File: config.mk
export PLATFORM = ihp-sg13g2
export DESIGN_NAME = regfile_wb_sink_flat
export DESIGN_NICKNAME = d
export VERILOG_FILES = /design/src/rtl/regfile_wb_sink_if.sv /design/src/rtl/regfile_wb_sink.sv /design/src/flat_wrapper.sv
export SDC_FILE = /design/constraint.sdc
export NUM_CORES = 2
export LEC_CHECK = 0
export CAP_MARGIN = 30
export CELL_PAD_IN_SITES_DETAIL_PLACEMENT = 1
export CELL_PAD_IN_SITES_GLOBAL_PLACEMENT = 2
export CORE_MARGIN = 18
export CORE_UTILIZATION = 44
export CTS_CLUSTER_SIZE = 4
export DETAILED_ROUTE_END_ITERATION = 10
export DONT_BUFFER_PORTS = 1
export HOLD_SLACK_MARGIN = 0.15
export PLACE_DENSITY = 0.87
export SYNTH_ARGS = -nofsm -noshare
export SYNTH_HDL_FRONTEND = slang
export SYNTH_SLANG_ARGS = --single-unit
File: constraint.sdc
create_clock -name iw_clk -period 14.1 [get_ports iw_clk]
set_input_delay 1.41 -clock iw_clk [delete_from_list [all_inputs] [get_ports iw_clk]]
set_output_delay 1.41 -clock iw_clk [all_outputs]
set_load 0.005 [all_outputs]
File: src/rtl/regfile_wb_sink_if.sv
// Writeback / decode bundle for regfile_wb_sink.
// The master side (writeback + decode) drives writes, read addresses and
// issue notifications; the slave side (register file) returns read data,
// the hazard flag and the issue-full back-pressure.
`ifndef SIZE_DATA
`define SIZE_DATA 32
`endif
`ifndef SIZE_TGT_GP
`define SIZE_TGT_GP 4
`endif
`ifndef SIZE_TGT_SR
`define SIZE_TGT_SR 2
`endif

interface regfile_wb_sink_if;
    logic [`SIZE_TGT_GP-1:0] iw_gp_write_addr;
    logic [`SIZE_DATA-1:0]   iw_gp_write_data;
    logic                    iw_gp_write_enable;
    logic [`SIZE_TGT_SR-1:0] iw_sr_write_addr;
    logic [`SIZE_DATA-1:0]   iw_sr_write_data;
    logic                    iw_sr_write_enable;
    logic [`SIZE_TGT_GP-1:0] iw_rd_a_addr;
    logic [`SIZE_TGT_GP-1:0] iw_rd_b_addr;
    logic [`SIZE_TGT_SR-1:0] iw_rd_sr_addr;
    logic [`SIZE_DATA-1:0]   ow_rd_a_data;
    logic [`SIZE_DATA-1:0]   ow_rd_b_data;
    logic [`SIZE_DATA-1:0]   ow_rd_sr_data;
    logic                    iw_issue_gp_valid;
    logic [`SIZE_TGT_GP-1:0] iw_issue_gp_tgt;
    logic                    iw_issue_sr_valid;
    logic [`SIZE_TGT_SR-1:0] iw_issue_sr_tgt;
    logic                    ow_hazard;
    logic                    ow_issue_full;

    modport master (
        output iw_gp_write_addr, iw_gp_write_data, iw_gp_write_enable,
        output iw_sr_write_addr, iw_sr_write_data, iw_sr_write_enable,
        output iw_rd_a_addr, iw_rd_b_addr, iw_rd_sr_addr,
        output iw_issue_gp_valid, iw_issue_gp_tgt,
        output iw_issue_sr_valid, iw_issue_sr_tgt,
        input  ow_rd_a_data, ow_rd_b_data, ow_rd_sr_data,
        input  ow_hazard, ow_issue_full
    );

    modport slave (
        input  iw_gp_write_addr, iw_gp_write_data, iw_gp_write_enable,
        input  iw_sr_write_addr, iw_sr_write_data, iw_sr_write_enable,
        input  iw_rd_a_addr, iw_rd_b_addr, iw_rd_sr_addr,
        input  iw_issue_gp_valid, iw_issue_gp_tgt,
        input  iw_issue_sr_valid, iw_issue_sr_tgt,
        output ow_rd_a_data, ow_rd_b_data, ow_rd_sr_data,
        output ow_hazard, ow_issue_full
    );
endinterface

File: src/rtl/regfile_wb_sink.sv
// Architectural GP/SR register file sitting at the writeback write ports.
// Registered read ports with same-cycle write bypass, plus a per-register
// saturating count of in-flight writes used by decode for RAW stalls.
`ifndef SIZE_DATA
`define SIZE_DATA 32
`endif
`ifndef SIZE_TGT_GP
`define SIZE_TGT_GP 4
`endif
`ifndef SIZE_TGT_SR
`define SIZE_TGT_SR 2
`endif

module regfile_wb_sink #(
    parameter int N_GP         = 16,
    parameter int N_SR         = 4,
    parameter int MAX_INFLIGHT = 3
) (
    input  logic               iw_clk,
    input  logic               iw_rst,
    regfile_wb_sink_if.slave   wb
);
    localparam int GP_AW = `SIZE_TGT_GP;
    localparam int SR_AW = `SIZE_TGT_SR;
    localparam int DW    = `SIZE_DATA;
    localparam logic [1:0] CNT_MAX = 2'(MAX_INFLIGHT);

    logic [DW-1:0] gp_mem_reg [N_GP];
    logic [DW-1:0] sr_mem_reg [N_SR];

    logic [DW-1:0] rd_a_data_reg;
    logic [DW-1:0] rd_b_data_reg;
    logic [DW-1:0] rd_sr_data_reg;

    logic [N_GP-1:0][1:0] gp_cnt_reg;
    logic [N_GP-1:0][1:0] gp_cnt_next;
    logic [N_SR-1:0][1:0] sr_cnt_reg;
    logic [N_SR-1:0][1:0] sr_cnt_next;

    // A pending count still blocks unless the only outstanding write lands now.
    function automatic logic pending(input logic [1:0] cnt, input logic credit);
        return cnt > {1'b0, credit};
    endfunction

    // Next-count for each GP register: +1 on issue (saturating), -1 on write
    // (floored at 0); an issue and a write on the same register cancel.
    for (genvar gi = 0; gi < N_GP; gi++) begin : g_gp_cnt
        logic       inc;
        logic       dec;
        logic [1:0] cnt_nxt;
        assign inc = wb.iw_issue_gp_valid  && (wb.iw_issue_gp_tgt  == GP_AW'(gi));
        assign dec = wb.iw_gp_write_enable && (wb.iw_gp_write_addr == GP_AW'(gi));
        // Counter update rule for this register.
        always_comb begin
            cnt_nxt = gp_cnt_reg[gi];
            if (inc && !dec) begin
                if (gp_cnt_reg[gi] != CNT_MAX) cnt_nxt = gp_cnt_reg[gi] + 2'd1;
            end else if (dec && !inc) begin
                if (gp_cnt_reg[gi] != 2'd0) cnt_nxt = gp_cnt_reg[gi] - 2'd1;
            end
        end
        assign gp_cnt_next[gi] = cnt_nxt;
    end

    // Same counter rule for the SR bank.
    for (genvar gi = 0; gi < N_SR; gi++) begin : g_sr_cnt
        logic       inc;
        logic       dec;
        logic [1:0] cnt_nxt;
        assign inc = wb.iw_issue_sr_valid  && (wb.iw_issue_sr_tgt  == SR_AW'(gi));
        assign dec = wb.iw_sr_write_enable && (wb.iw_sr_write_addr == SR_AW'(gi));
        // Counter update rule for this register.
        always_comb begin
            cnt_nxt = sr_cnt_reg[gi];
            if (inc && !dec) begin
                if (sr_cnt_reg[gi] != CNT_MAX) cnt_nxt = sr_cnt_reg[gi] + 2'd1;
            end else if (dec && !inc) begin
                if (sr_cnt_reg[gi] != 2'd0) cnt_nxt = sr_cnt_reg[gi] - 2'd1;
            end
        end
        assign sr_cnt_next[gi] = cnt_nxt;
    end

    // Scoreboard counters; reset drops every in-flight write.
    always_ff @(posedge iw_clk or posedge iw_rst) begin
        if (iw_rst) begin
            gp_cnt_reg <= '0;
            sr_cnt_reg <= '0;
        end else begin
            gp_cnt_reg <= gp_cnt_next;
            sr_cnt_reg <= sr_cnt_next;
        end
    end

    // Register banks: independent GP and SR write ports.
    always_ff @(posedge iw_clk or posedge iw_rst) begin
        if (iw_rst) begin
            for (int i = 0; i < N_GP; i++) gp_mem_reg[i] <= '0;
            for (int i = 0; i < N_SR; i++) sr_mem_reg[i] <= '0;
        end else begin
            if (wb.iw_gp_write_enable) gp_mem_reg[wb.iw_gp_write_addr] <= wb.iw_gp_write_data;
            if (wb.iw_sr_write_enable) sr_mem_reg[wb.iw_sr_write_addr] <= wb.iw_sr_write_data;
        end
    end

    // Registered read ports; a write landing on the read address wins over the array.
    always_ff @(posedge iw_clk or posedge iw_rst) begin
        if (iw_rst) begin
            rd_a_data_reg  <= '0;
            rd_b_data_reg  <= '0;
            rd_sr_data_reg <= '0;
        end else begin
            rd_a_data_reg <= (wb.iw_gp_write_enable && wb.iw_gp_write_addr == wb.iw_rd_a_addr)
                           ? wb.iw_gp_write_data : gp_mem_reg[wb.iw_rd_a_addr];
            rd_b_data_reg <= (wb.iw_gp_write_enable && wb.iw_gp_write_addr == wb.iw_rd_b_addr)
                           ? wb.iw_gp_write_data : gp_mem_reg[wb.iw_rd_b_addr];
            rd_sr_data_reg <= (wb.iw_sr_write_enable && wb.iw_sr_write_addr == wb.iw_rd_sr_addr)
                            ? wb.iw_sr_write_data : sr_mem_reg[wb.iw_rd_sr_addr];
        end
    end

    assign wb.ow_rd_a_data  = rd_a_data_reg;
    assign wb.ow_rd_b_data  = rd_b_data_reg;
    assign wb.ow_rd_sr_data = rd_sr_data_reg;

    assign wb.ow_hazard =
          pending(gp_cnt_reg[wb.iw_rd_a_addr],
                  wb.iw_gp_write_enable && wb.iw_gp_write_addr == wb.iw_rd_a_addr)
        | pending(gp_cnt_reg[wb.iw_rd_b_addr],
                  wb.iw_gp_write_enable && wb.iw_gp_write_addr == wb.iw_rd_b_addr)
        | pending(sr_cnt_reg[wb.iw_rd_sr_addr],
                  wb.iw_sr_write_enable && wb.iw_sr_write_addr == wb.iw_rd_sr_addr);

    assign wb.ow_issue_full =
          (wb.iw_issue_gp_valid && gp_cnt_reg[wb.iw_issue_gp_tgt] == CNT_MAX &&
           !(wb.iw_gp_write_enable && wb.iw_gp_write_addr == wb.iw_issue_gp_tgt))
        | (wb.iw_issue_sr_valid && sr_cnt_reg[wb.iw_issue_sr_tgt] == CNT_MAX &&
           !(wb.iw_sr_write_enable && wb.iw_sr_write_addr == wb.iw_issue_sr_tgt));
endmodule
File: src/flat_wrapper.sv
// flat-port wrapper written by rule: the top's interface ports become plain ports
module regfile_wb_sink_flat 
#(
    parameter int N_GP         = 16,
    parameter int N_SR         = 4,
    parameter int MAX_INFLIGHT = 3
)
  (iw_clk, iw_rst, wb_iw_gp_write_addr, wb_iw_gp_write_data, wb_iw_gp_write_enable, wb_iw_sr_write_addr, wb_iw_sr_write_data, wb_iw_sr_write_enable, wb_iw_rd_a_addr, wb_iw_rd_b_addr, wb_iw_rd_sr_addr, wb_iw_issue_gp_valid, wb_iw_issue_gp_tgt, wb_iw_issue_sr_valid, wb_iw_issue_sr_tgt, wb_ow_rd_a_data, wb_ow_rd_b_data, wb_ow_rd_sr_data, wb_ow_hazard, wb_ow_issue_full);
  regfile_wb_sink_if wb_i ();
  input  logic iw_clk;
  input  logic iw_rst;
  input wire logic [$bits(wb_i.iw_gp_write_addr)-1:0] wb_iw_gp_write_addr;
  input wire logic [$bits(wb_i.iw_gp_write_data)-1:0] wb_iw_gp_write_data;
  input wire logic [$bits(wb_i.iw_gp_write_enable)-1:0] wb_iw_gp_write_enable;
  input wire logic [$bits(wb_i.iw_sr_write_addr)-1:0] wb_iw_sr_write_addr;
  input wire logic [$bits(wb_i.iw_sr_write_data)-1:0] wb_iw_sr_write_data;
  input wire logic [$bits(wb_i.iw_sr_write_enable)-1:0] wb_iw_sr_write_enable;
  input wire logic [$bits(wb_i.iw_rd_a_addr)-1:0] wb_iw_rd_a_addr;
  input wire logic [$bits(wb_i.iw_rd_b_addr)-1:0] wb_iw_rd_b_addr;
  input wire logic [$bits(wb_i.iw_rd_sr_addr)-1:0] wb_iw_rd_sr_addr;
  input wire logic [$bits(wb_i.iw_issue_gp_valid)-1:0] wb_iw_issue_gp_valid;
  input wire logic [$bits(wb_i.iw_issue_gp_tgt)-1:0] wb_iw_issue_gp_tgt;
  input wire logic [$bits(wb_i.iw_issue_sr_valid)-1:0] wb_iw_issue_sr_valid;
  input wire logic [$bits(wb_i.iw_issue_sr_tgt)-1:0] wb_iw_issue_sr_tgt;
  output wire logic [$bits(wb_i.ow_rd_a_data)-1:0] wb_ow_rd_a_data;
  output wire logic [$bits(wb_i.ow_rd_b_data)-1:0] wb_ow_rd_b_data;
  output wire logic [$bits(wb_i.ow_rd_sr_data)-1:0] wb_ow_rd_sr_data;
  output wire logic [$bits(wb_i.ow_hazard)-1:0] wb_ow_hazard;
  output wire logic [$bits(wb_i.ow_issue_full)-1:0] wb_ow_issue_full;
  assign wb_i.iw_gp_write_addr = wb_iw_gp_write_addr;
  assign wb_i.iw_gp_write_data = wb_iw_gp_write_data;
  assign wb_i.iw_gp_write_enable = wb_iw_gp_write_enable;
  assign wb_i.iw_sr_write_addr = wb_iw_sr_write_addr;
  assign wb_i.iw_sr_write_data = wb_iw_sr_write_data;
  assign wb_i.iw_sr_write_enable = wb_iw_sr_write_enable;
  assign wb_i.iw_rd_a_addr = wb_iw_rd_a_addr;
  assign wb_i.iw_rd_b_addr = wb_iw_rd_b_addr;
  assign wb_i.iw_rd_sr_addr = wb_iw_rd_sr_addr;
  assign wb_i.iw_issue_gp_valid = wb_iw_issue_gp_valid;
  assign wb_i.iw_issue_gp_tgt = wb_iw_issue_gp_tgt;
  assign wb_i.iw_issue_sr_valid = wb_iw_issue_sr_valid;
  assign wb_i.iw_issue_sr_tgt = wb_iw_issue_sr_tgt;
  assign wb_ow_rd_a_data = wb_i.ow_rd_a_data;
  assign wb_ow_rd_b_data = wb_i.ow_rd_b_data;
  assign wb_ow_rd_sr_data = wb_i.ow_rd_sr_data;
  assign wb_ow_hazard = wb_i.ow_hazard;
  assign wb_ow_issue_full = wb_i.ow_issue_full;
  regfile_wb_sink #(.N_GP(N_GP), .N_SR(N_SR), .MAX_INFLIGHT(MAX_INFLIGHT)) u_core (.iw_clk(iw_clk), .iw_rst(iw_rst), .wb(wb_i));
endmodule
File: ihp-sg13g2_excerpts/config.mk
# From ihp-sg13g2/config.mk (excerpt)
# The design's config.mk overrides what is set with ?=.
export DONT_USE_CELLS += \
sg13g2_lgcp_1 \
sg13g2_sighold \
sg13g2_slgcp_1 \
sg13g2_dfrbp_2
export CORE_MARGIN ?= 17.5
export PLACE_DENSITY ?= 0.65
export MIN_ROUTING_LAYER    ?= Metal2
export MAX_ROUTING_LAYER    ?= Metal5
File: ihp-sg13g2_excerpts/tech.lef
# From ihp-sg13g2/lef/sg13g2_tech.lef (excerpt)
LAYER Metal1
  TYPE ROUTING ;
  DIRECTION HORIZONTAL ;
  PITCH 0.42 ;
  WIDTH 0.16 ;
END Metal1
LAYER Metal2
  TYPE ROUTING ;
  DIRECTION VERTICAL ;
  PITCH 0.48 ;
  WIDTH 0.20 ;
END Metal2
LAYER Metal3
  TYPE ROUTING ;
  DIRECTION HORIZONTAL ;
  PITCH 0.42 ;
  WIDTH 0.20 ;
END Metal3
LAYER Metal4
  TYPE ROUTING ;
  DIRECTION VERTICAL ;
  PITCH 0.48 ;
  WIDTH 0.20 ;
END Metal4
LAYER Metal5
  TYPE ROUTING ;
  DIRECTION HORIZONTAL ;
  PITCH 0.42 ;
  WIDTH 0.20 ;
END Metal5
# From ihp-sg13g2/lef/sg13g2_stdcell.lef (excerpt)
SITE CoreSite
  CLASS CORE ;
  SIZE 0.48 BY 3.78 ;
END CoreSite
File: ihp-sg13g2_excerpts/setRC.tcl
# From ihp-sg13g2/setRC.tcl (excerpt)
# Resistance in kohm and capacitance in pF, per um of wire. Final timing uses extracted values instead.
set_layer_rc -layer Metal2 -resistance 2.53519E-03 -capacitance 1.69121E-04
set_layer_rc -layer Metal3 -resistance 1.54329E-03 -capacitance 1.82832E-04
set_layer_rc -layer Metal4 -resistance 6.31424E-04 -capacitance 1.66454E-04
set_layer_rc -layer Metal5 -resistance 6.84051E-04 -capacitance 8.57431E-05
set_wire_rc -signal -resistance 2.07259E-03 -capacitance 1.73072E-04
set_wire_rc -clock -resistance 2.48603E-03 -capacitance 1.44812E-04
File: ihp-sg13g2_excerpts/cells.lib
/* Parts of the Liberty data used for synthesis and timing (excerpt, values as in the source).
   Cells: for some kinds of gate, the type with the most instances after synthesis. Some cells of
   the worst setup path after layout are included. Delay tables are given for some arcs of that
   path, cut to the rows and columns near its slews and loads. Other cells, attributes and tables
   are omitted. */
/* ihp-sg13g2/lib/sg13g2_stdcell_typ_1p20V_25C.lib */
library (sg13g2_stdcell_typ_1p20V_25C) {
  delay_model : table_lookup;
  capacitive_load_unit (1,pf);
  leakage_power_unit : "1pW";
  time_unit : "1ns";
  voltage_unit : "1V";
  nom_temperature : 25;
  nom_voltage : 1.2;
  operating_conditions (sg13g2_stdcell_typ_1p20V_25C) {
    process : 1;
    temperature : 25;
    voltage : 1.2;
  }
  lu_table_template (TIMING_DELAY_7x7ds1) {
    variable_1 : input_net_transition;
    variable_2 : total_output_net_capacitance;
  }
  cell (sg13g2_a21oi_1) {
    area : 9.072;
    cell_leakage_power : 114.477;
    pin (Y) {
      direction : "output";
      function : "!((A1*A2)+B1)";
      max_capacitance : 0.3;
      timing () {
        related_pin : "A1";
        timing_sense : negative_unate;
        timing_type : combinational;
        cell_rise (TIMING_DELAY_7x7ds1) {
          index_1 ("0.3294, 0.6408");
          index_2 ("0.001, 0.0234, 0.039");
          values ( \
            "0.104241, 0.286579, 0.384197", \
            "0.123357, 0.362764, 0.476565" \
          );
        }
      }
    }
    pin (A1) {
      direction : "input";
      capacitance : 0.00301392;
    }
    pin (A2) {
      direction : "input";
      capacitance : 0.00304949;
    }
    pin (B1) {
      direction : "input";
      capacitance : 0.00287829;
    }
  }
  cell (sg13g2_buf_1) {
    area : 7.2576;
    cell_leakage_power : 110.317;
    pin (X) {
      direction : "output";
      function : "A";
      max_capacitance : 0.3;
    }
    pin (A) {
      direction : "input";
      capacitance : 0.00226339;
    }
  }
  cell (sg13g2_dfrbpq_1) {
    area : 48.9888;
    cell_leakage_power : 510.516;
    pin (Q) {
      direction : "output";
      function : "IQ";
      max_capacitance : 0.3;
    }
    pin (CLK) {
      direction : "input";
      capacitance : 0.00276968;
    }
    pin (D) {
      direction : "input";
      capacitance : 0.00141962;
    }
    pin (RESET_B) {
      direction : "input";
      capacitance : 0.00508666;
    }
    ff (IQ,IQN) {
      clear : "RESET_B'";
      clocked_on : "CLK";
      next_state : "D";
    }
  }
  cell (sg13g2_inv_1) {
    area : 5.4432;
    cell_leakage_power : 63.0032;
    pin (Y) {
      direction : "output";
      function : "!(A)";
      max_capacitance : 0.3;
    }
    pin (A) {
      direction : "input";
      capacitance : 0.00286745;
    }
  }
  cell (sg13g2_mux2_1) {
    area : 18.144;
    cell_leakage_power : 246.339;
    pin (X) {
      direction : "output";
      function : "(!S*A0)+(S*A1)";
      max_capacitance : 0.3;
    }
    pin (A0) {
      direction : "input";
      capacitance : 0.00278055;
    }
    pin (A1) {
      direction : "input";
      capacitance : 0.00288461;
    }
    pin (S) {
      direction : "input";
      capacitance : 0.00505031;
    }
  }
  cell (sg13g2_nand3_1) {
    area : 9.072;
    pin (Y) {
      direction : "output";
      function : "!(A*B*C)";
      max_capacitance : 0.3;
      timing () {
        related_pin : "A";
        timing_sense : negative_unate;
        timing_type : combinational;
        cell_fall (TIMING_DELAY_7x7ds1) {
          index_1 ("0.0966, 0.174");
          index_2 ("0.0234, 0.039, 0.0648");
          values ( \
            "0.217081, 0.310674, 0.464647", \
            "0.252329, 0.347774, 0.502035" \
          );
        }
      }
    }
    pin (A) {
      direction : "input";
      capacitance : 0.00287977;
    }
    pin (B) {
      direction : "input";
      capacitance : 0.00300949;
    }
    pin (C) {
      direction : "input";
      capacitance : 0.00297917;
    }
  }
  cell (sg13g2_nand4_1) {
    area : 10.8864;
    pin (Y) {
      direction : "output";
      function : "!(A*B*C*D)";
      max_capacitance : 0.3;
      timing () {
        related_pin : "D";
        timing_sense : negative_unate;
        timing_type : combinational;
        cell_fall (TIMING_DELAY_7x7ds1) {
          index_1 ("0.0966, 0.174");
          index_2 ("0.0234, 0.039, 0.0648");
          values ( \
            "0.289985, 0.412895, 0.615797", \
            "0.313436, 0.436884, 0.639755" \
          );
        }
      }
    }
    pin (A) {
      direction : "input";
      capacitance : 0.00287103;
    }
    pin (B) {
      direction : "input";
      capacitance : 0.00301034;
    }
    pin (C) {
      direction : "input";
      capacitance : 0.00302907;
    }
    pin (D) {
      direction : "input";
      capacitance : 0.00299934;
    }
  }
  cell (sg13g2_nor2b_1) {
    area : 9.072;
    pin (Y) {
      direction : "output";
      function : "!(A+!B_N)";
      max_capacitance : 0.3;
      timing () {
        related_pin : "B_N";
        timing_sense : positive_unate;
        timing_type : combinational;
        cell_fall (TIMING_DELAY_7x7ds1) {
          index_1 ("0.0966, 0.174, 0.3294, 0.6408");
          index_2 ("0.001, 0.0234");
          values ( \
            "0.0923238, 0.147495", \
            "0.113054, 0.169206", \
            "0.141796, 0.200574", \
            "0.180153, 0.243676" \
          );
        }
      }
    }
    pin (A) {
      direction : "input";
      capacitance : 0.00292348;
    }
    pin (B_N) {
      direction : "input";
      capacitance : 0.00226593;
    }
  }
  cell (sg13g2_nor4_2) {
    area : 21.7728;
    pin (Y) {
      direction : "output";
      function : "!(A+B+C+D)";
      max_capacitance : 0.6;
      timing () {
        related_pin : "D";
        timing_sense : negative_unate;
        timing_type : combinational;
        cell_rise (TIMING_DELAY_7x7ds1) {
          index_1 ("0.0186, 0.0966");
          index_2 ("0.001, 0.0468, 0.078");
          values ( \
            "0.0622659, 0.339914, 0.524625", \
            "0.0865372, 0.365531, 0.550956" \
          );
        }
      }
    }
    pin (A) {
      direction : "input";
      capacitance : 0.00575888;
    }
    pin (B) {
      direction : "input";
      capacitance : 0.00571716;
    }
    pin (C) {
      direction : "input";
      capacitance : 0.00567206;
    }
    pin (D) {
      direction : "input";
      capacitance : 0.00553397;
    }
  }
}
* Cells and area after synthesis, for the excerpt's cell types
Instances and area:
- dfrbpq_1 | count 776, area of all instances 38015.3 um^2
- mux2_1 | count 743, area of all instances 13481.0 um^2
- buf_1 | count 147, area of all instances 1066.9 um^2
- a21oi_1 | count 49, area of all instances 444.5 um^2
- inv_1 | count 31, area of all instances 168.7 um^2
- nand3_1 | count 26, area of all instances 235.9 um^2
- nor2b_1 | count 15, area of all instances 136.1 um^2
- nor4_2 | count 5, area of all instances 108.9 um^2
- nand4_1 | count 4, area of all instances 43.5 um^2
- other types (25) | count 764, area of all instances 19168.7 um^2
- all cells | count 2560, area of all instances 72869.5 um^2

* Slew, load and delay along the final worst setup path
Extracted parasitics: loads include the wires, and delays are computed at the effective capacitance, not at the whole load.
Launch: path type input -> output, input arrival 1.4100 ns
Arc by arc:
- nor2b_1 | timing arc B_N to Y, edges fall to fall, wire delay to the input 0.1177 ns, input slew 0.2354 ns, fanout 1, load 0.0078 pF, cell delay 0.1419 ns
- nor4_2 | timing arc D to Y, edges fall to rise, wire delay to the input 0.0001 ns, input slew 0.0422 ns, fanout 1, load 0.0093 pF, cell delay 0.1202 ns
- nand4_1 | timing arc D to Y, edges rise to fall, wire delay to the input 0.0001 ns, input slew 0.1393 ns, fanout 5, load 0.0534 pF, cell delay 0.5389 ns
- a21oi_1 | timing arc A1 to Y, edges fall to rise, wire delay to the input 0.0007 ns, input slew 0.5956 ns, fanout 1, load 0.0042 pF, cell delay 0.1540 ns
- nand3_1 | timing arc A to Y, edges rise to fall, wire delay to the input 0.0000 ns, input slew 0.1190 ns, fanout 1, load 0.0288 pF, cell delay 0.2590 ns
At the end point: arrival time 2.7439 ns, data required time 12.6900 ns, slack 9.9461 ns

==> flow_metrics.env <==
export IMPL_fill_cells=8873
export IMPL_r2r_end="u_core.wb.ow_rd_a_data[2]$_DFF_PP0_"
export IMPL_placed_cells=2441
export IMPL_die_area_um2=196200
export IMPL_hold_depth=1
export IMPL_first_pass_iters=5
export IMPL_period_share_pct=29.46
export IMPL_drive_gt1_share_pct=9.792
export IMPL_syn_nets=2652
export IMPL_grt_pass1_vias=25330
export IMPL_synth_mux_area_share_pct=38.32
export IMPL_wire_per_inst_um=57.35
export IMPL_crit_fanout=138
export IMPL_clkTransAtPathRegs_ns=0.02
export IMPL_slowest_delay_ns=0.54
export IMPL_netlist_area_um2=72870
export IMPL_synthCells=2560
export IMPL_hold_buffers=0
export IMPL_nNetsFinal=2778
export IMPL_r2r_cells=3
export IMPL_die_y_um=443.0
export IMPL_clockRootBuffer="buf_16"
export IMPL_htree_num_levels=5
export IMPL_post_place_ws_ns=9.605
export IMPL_drv_fanout=1
export IMPL_hold_viol_final=0
export IMPL_maxCapViolCount=0
export IMPL_largest_reg_flops=512
export IMPL_grt_usage_pct=9.981
export IMPL_p_per_area_nw_per_um2=98.93
export IMPL_hold_end="u_core.sr_mem_reg[86]$_DFFE_PP0P_"
export IMPL_synth_comb_area_leader="multiplexers"
export IMPL_grt_max_degree=139
export IMPL_die_w_um=443.0
export IMPL_leakage_nw=5747
export IMPL_grt_ovfl_total=0
export IMPL_startpoint_type="input port"
export IMPL_synth_compound_area_share_pct=1.212
export IMPL_relSlewSlack_pct=76.25
export IMPL_yosys_area_share_xor_xnor_pct=0.2590
export IMPL_final_setup_tns_ns=0
export IMPL_cts_buffer_depth=4
export IMPL_ant_nets=0
export IMPL_synth_common_cells="dfrbpq_1, mux2_1, mux4_1, buf_1, buf_2"
export IMPL_synthDistinctLibCells=34
export IMPL_hpwl_mm=96.62
export IMPL_finalSetupViolations=0
export IMPL_status="finished, violations left"
export IMPL_taps=0
export IMPL_postSynthAreaPerCell_um2=28.46
export IMPL_drt_initial_drc_count=1268
export IMPL_cts_tree="done"
export IMPL_grt_pass1_wl_mm=224.8
export IMPL_max_freq_mhz=240.7
export IMPL_drt_vias_per_instance=8.612
export IMPL_synth_top_cell_by_area="dfrbpq_1"
export IMPL_gp_congestion=0.4783
export IMPL_netlist_top_cells_area="dfrbpq_1, mux4_1, mux2_1"
export IMPL_path_delay_family="simple AND/OR/NAND/NOR gates"
export IMPL_rows=107
export IMPL_layout_cells_non_filler=2686
export IMPL_yosysWarnings=1
export IMPL_worst_slack_ns=9.946
export IMPL_postLayoutCellArea_um2=81690
export IMPL_max_slew_worst_pin_slew_ns=0.5956
export IMPL_antenna_found_initial=0
export IMPL_path_cells="nor2b_1 > nor4_2 > nand4_1 > a21oi_1 > nand3_1"
export IMPL_hp_class="flip-flop to flip-flop"
export IMPL_critical_path_class="input port to output port"
export IMPL_cp_end_kind="output port"
export IMPL_regToRegSetupSlack_ns=13.11
export IMPL_cts_buffers_inserted=243
export IMPL_utilization_pct=49.68
export IMPL_metal2_length_mm=84.03
export IMPL_io_pins=190
export IMPL_min_from="u_core.sr_mem_reg[86]$_DFFE_PP0P_"
export IMPL_irDropWorstVdd_mv=1.641
export IMPL_metal3WireLength_mm=66.97
export IMPL_synthToLayoutAreaGrowth_pct=12.11
export IMPL_skew_ns=0.02366
export IMPL_yosysMostFrequentCell="dfrbpq_1"
export IMPL_synth_top_cell_area_share_pct=52.17
export IMPL_synthSimpleGateAreaFrac_pct=2.296
export IMPL_slew_violations=0
export IMPL_r2r_start="u_core.gp_mem_reg[322]$_DFFE_PP0P_"
export IMPL_routed_wl_mm=154.0
export IMPL_antennaDiodeCount=0
export IMPL_synthFlopType="dfrbpq_1"
export IMPL_synth_seq_area_share_pct=52.17
export IMPL_start_util_pct=44.31
export IMPL_route_metal4_wl_mm=3.002
export IMPL_fin_crit_ns=4.154
export IMPL_synth_seq_cells=776
export IMPL_coreArea_um2=164400
export IMPL_multi_input_comb_area_um2=30670
export IMPL_cts_setup_buffers=0
export IMPL_vias=23130
export IMPL_cp_depth=5
export IMPL_p_total_mw=8.082
export IMPL_ctsResizeCount=0
export IMPL_whs_ns=0.3160
export IMPL_critical_path_required_ns=12.69
export IMPL_rsz0062_at_grt="no"
export IMPL_io_buffers=0
export IMPL_cp_arrival_ns=2.74
export IMPL_post_dp_cell_area_um2=70580
export IMPL_slowest_stage="nand4_1"
export IMPL_drc_errors=0
export IMPL_clk_latency_ns=0.42
export IMPL_violations="max-fanout violations"
export IMPL_crit_buf_inv=0
export IMPL_seqCellArea_um2=38020
export IMPL_cts_sinks=776
-- layout by cell type (no fill, tap or decap) --
cell / Yosys / routed
buf_1: 147 / 238
nand2_2: 2 / 2
a21oi_1: 49 / 49
nor2_1: 19 / 19
nor2b_1: 15 / 15
nand4_1: 4 / 4
nor2_2: 1 / 1
a21o_1: 5 / 5
nor2b_2: 4 / 4
nand2b_1: 13 / 13
and2_1: 7 / 7
inv_1: 31 / 30
or4_1: 3 / 3
or2_1: 12 / 12
nor4_2: 5 / 5
dfrbpq_1: 776 / 776
xnor2_1: 6 / 6
or3_1: 4 / 4
mux4_1: 379 / 379
buf_16: 5 / 245
nand2b_2: 3 / 3
nand2_1: 21 / 21
inv_2: 0 / 1
xor2_1: 7 / 7
nand3_1: 26 / 26
nor3_2: 2 / 2
mux2_1: 743 / 743
nand3b_1: 11 / 11
o21ai_1: 27 / 27
nor3_1: 8 / 8
a22oi_1: 12 / 12
and3_1: 8 / 8
-- per-layer routing --
| metal | GRT usage, % | part of all wire [%] | vias to the layer above |
|---|---|---|---|
| Metal5 | 0 | 0.032 | - |
| Metal4 | 0.1974 | 1.9 | 2 |
| Metal3 | 15.61 | 43 | 378 |
| Metal2 | 25.03 | 55 | 11810 |
| Metal1 | - | - | 10950 |
-- kinds of logic after synthesis --
kind of cell | count (synthesis)
AOI/OAI and AO/OA | 93
xor gates and xnor gates | 13
buffers and inverters | 388
DFF | 776
muxes | 1122
and+or+nand+nor | 168
-- report_power, final --
group / switching (mW) / internal (mW)
combinational: 0.229 / 0.507
sequential: 0.265 / 3.63
clock: 0.928 / 2.52
-- worst max path at each step --
stage / from / end / slack (ns)
floorplan: iw_rst / u_core.gp_cnt_reg[0]$_DFFE_PP0P_ / 5.95
global placement: wb_iw_rd_a_addr[2] / wb_ow_hazard / 9.64
detailed placement: wb_iw_rd_a_addr[0] / wb_ow_hazard / 9.60
CTS: wb_iw_rd_a_addr[0] / wb_ow_hazard / 9.62
global route: wb_iw_rd_a_addr[2] / wb_ow_hazard / 9.51
finish: wb_iw_rd_a_addr[2] / wb_ow_hazard / 9.95
-- area by class of cell --
| cell class | count | share of cell area [%] |
|---|---|---|
| flip-flops and latches | 776 | 46.53 |
| multi-input cells | 1396 | 37.54 |
| clock buffers | 245 | 13.60 |
| repair buffers | 238 | 2.114 |
| inverters | 31 | 0.2088 |
-- worst reg2reg max path: stages (launching register included) --
cell      delay (ns)
dfrbpq_1        0.19
mux4_1          0.23
mux4_1          0.29
mux2_1          0.15
Power figures use the tool's default switching activity.
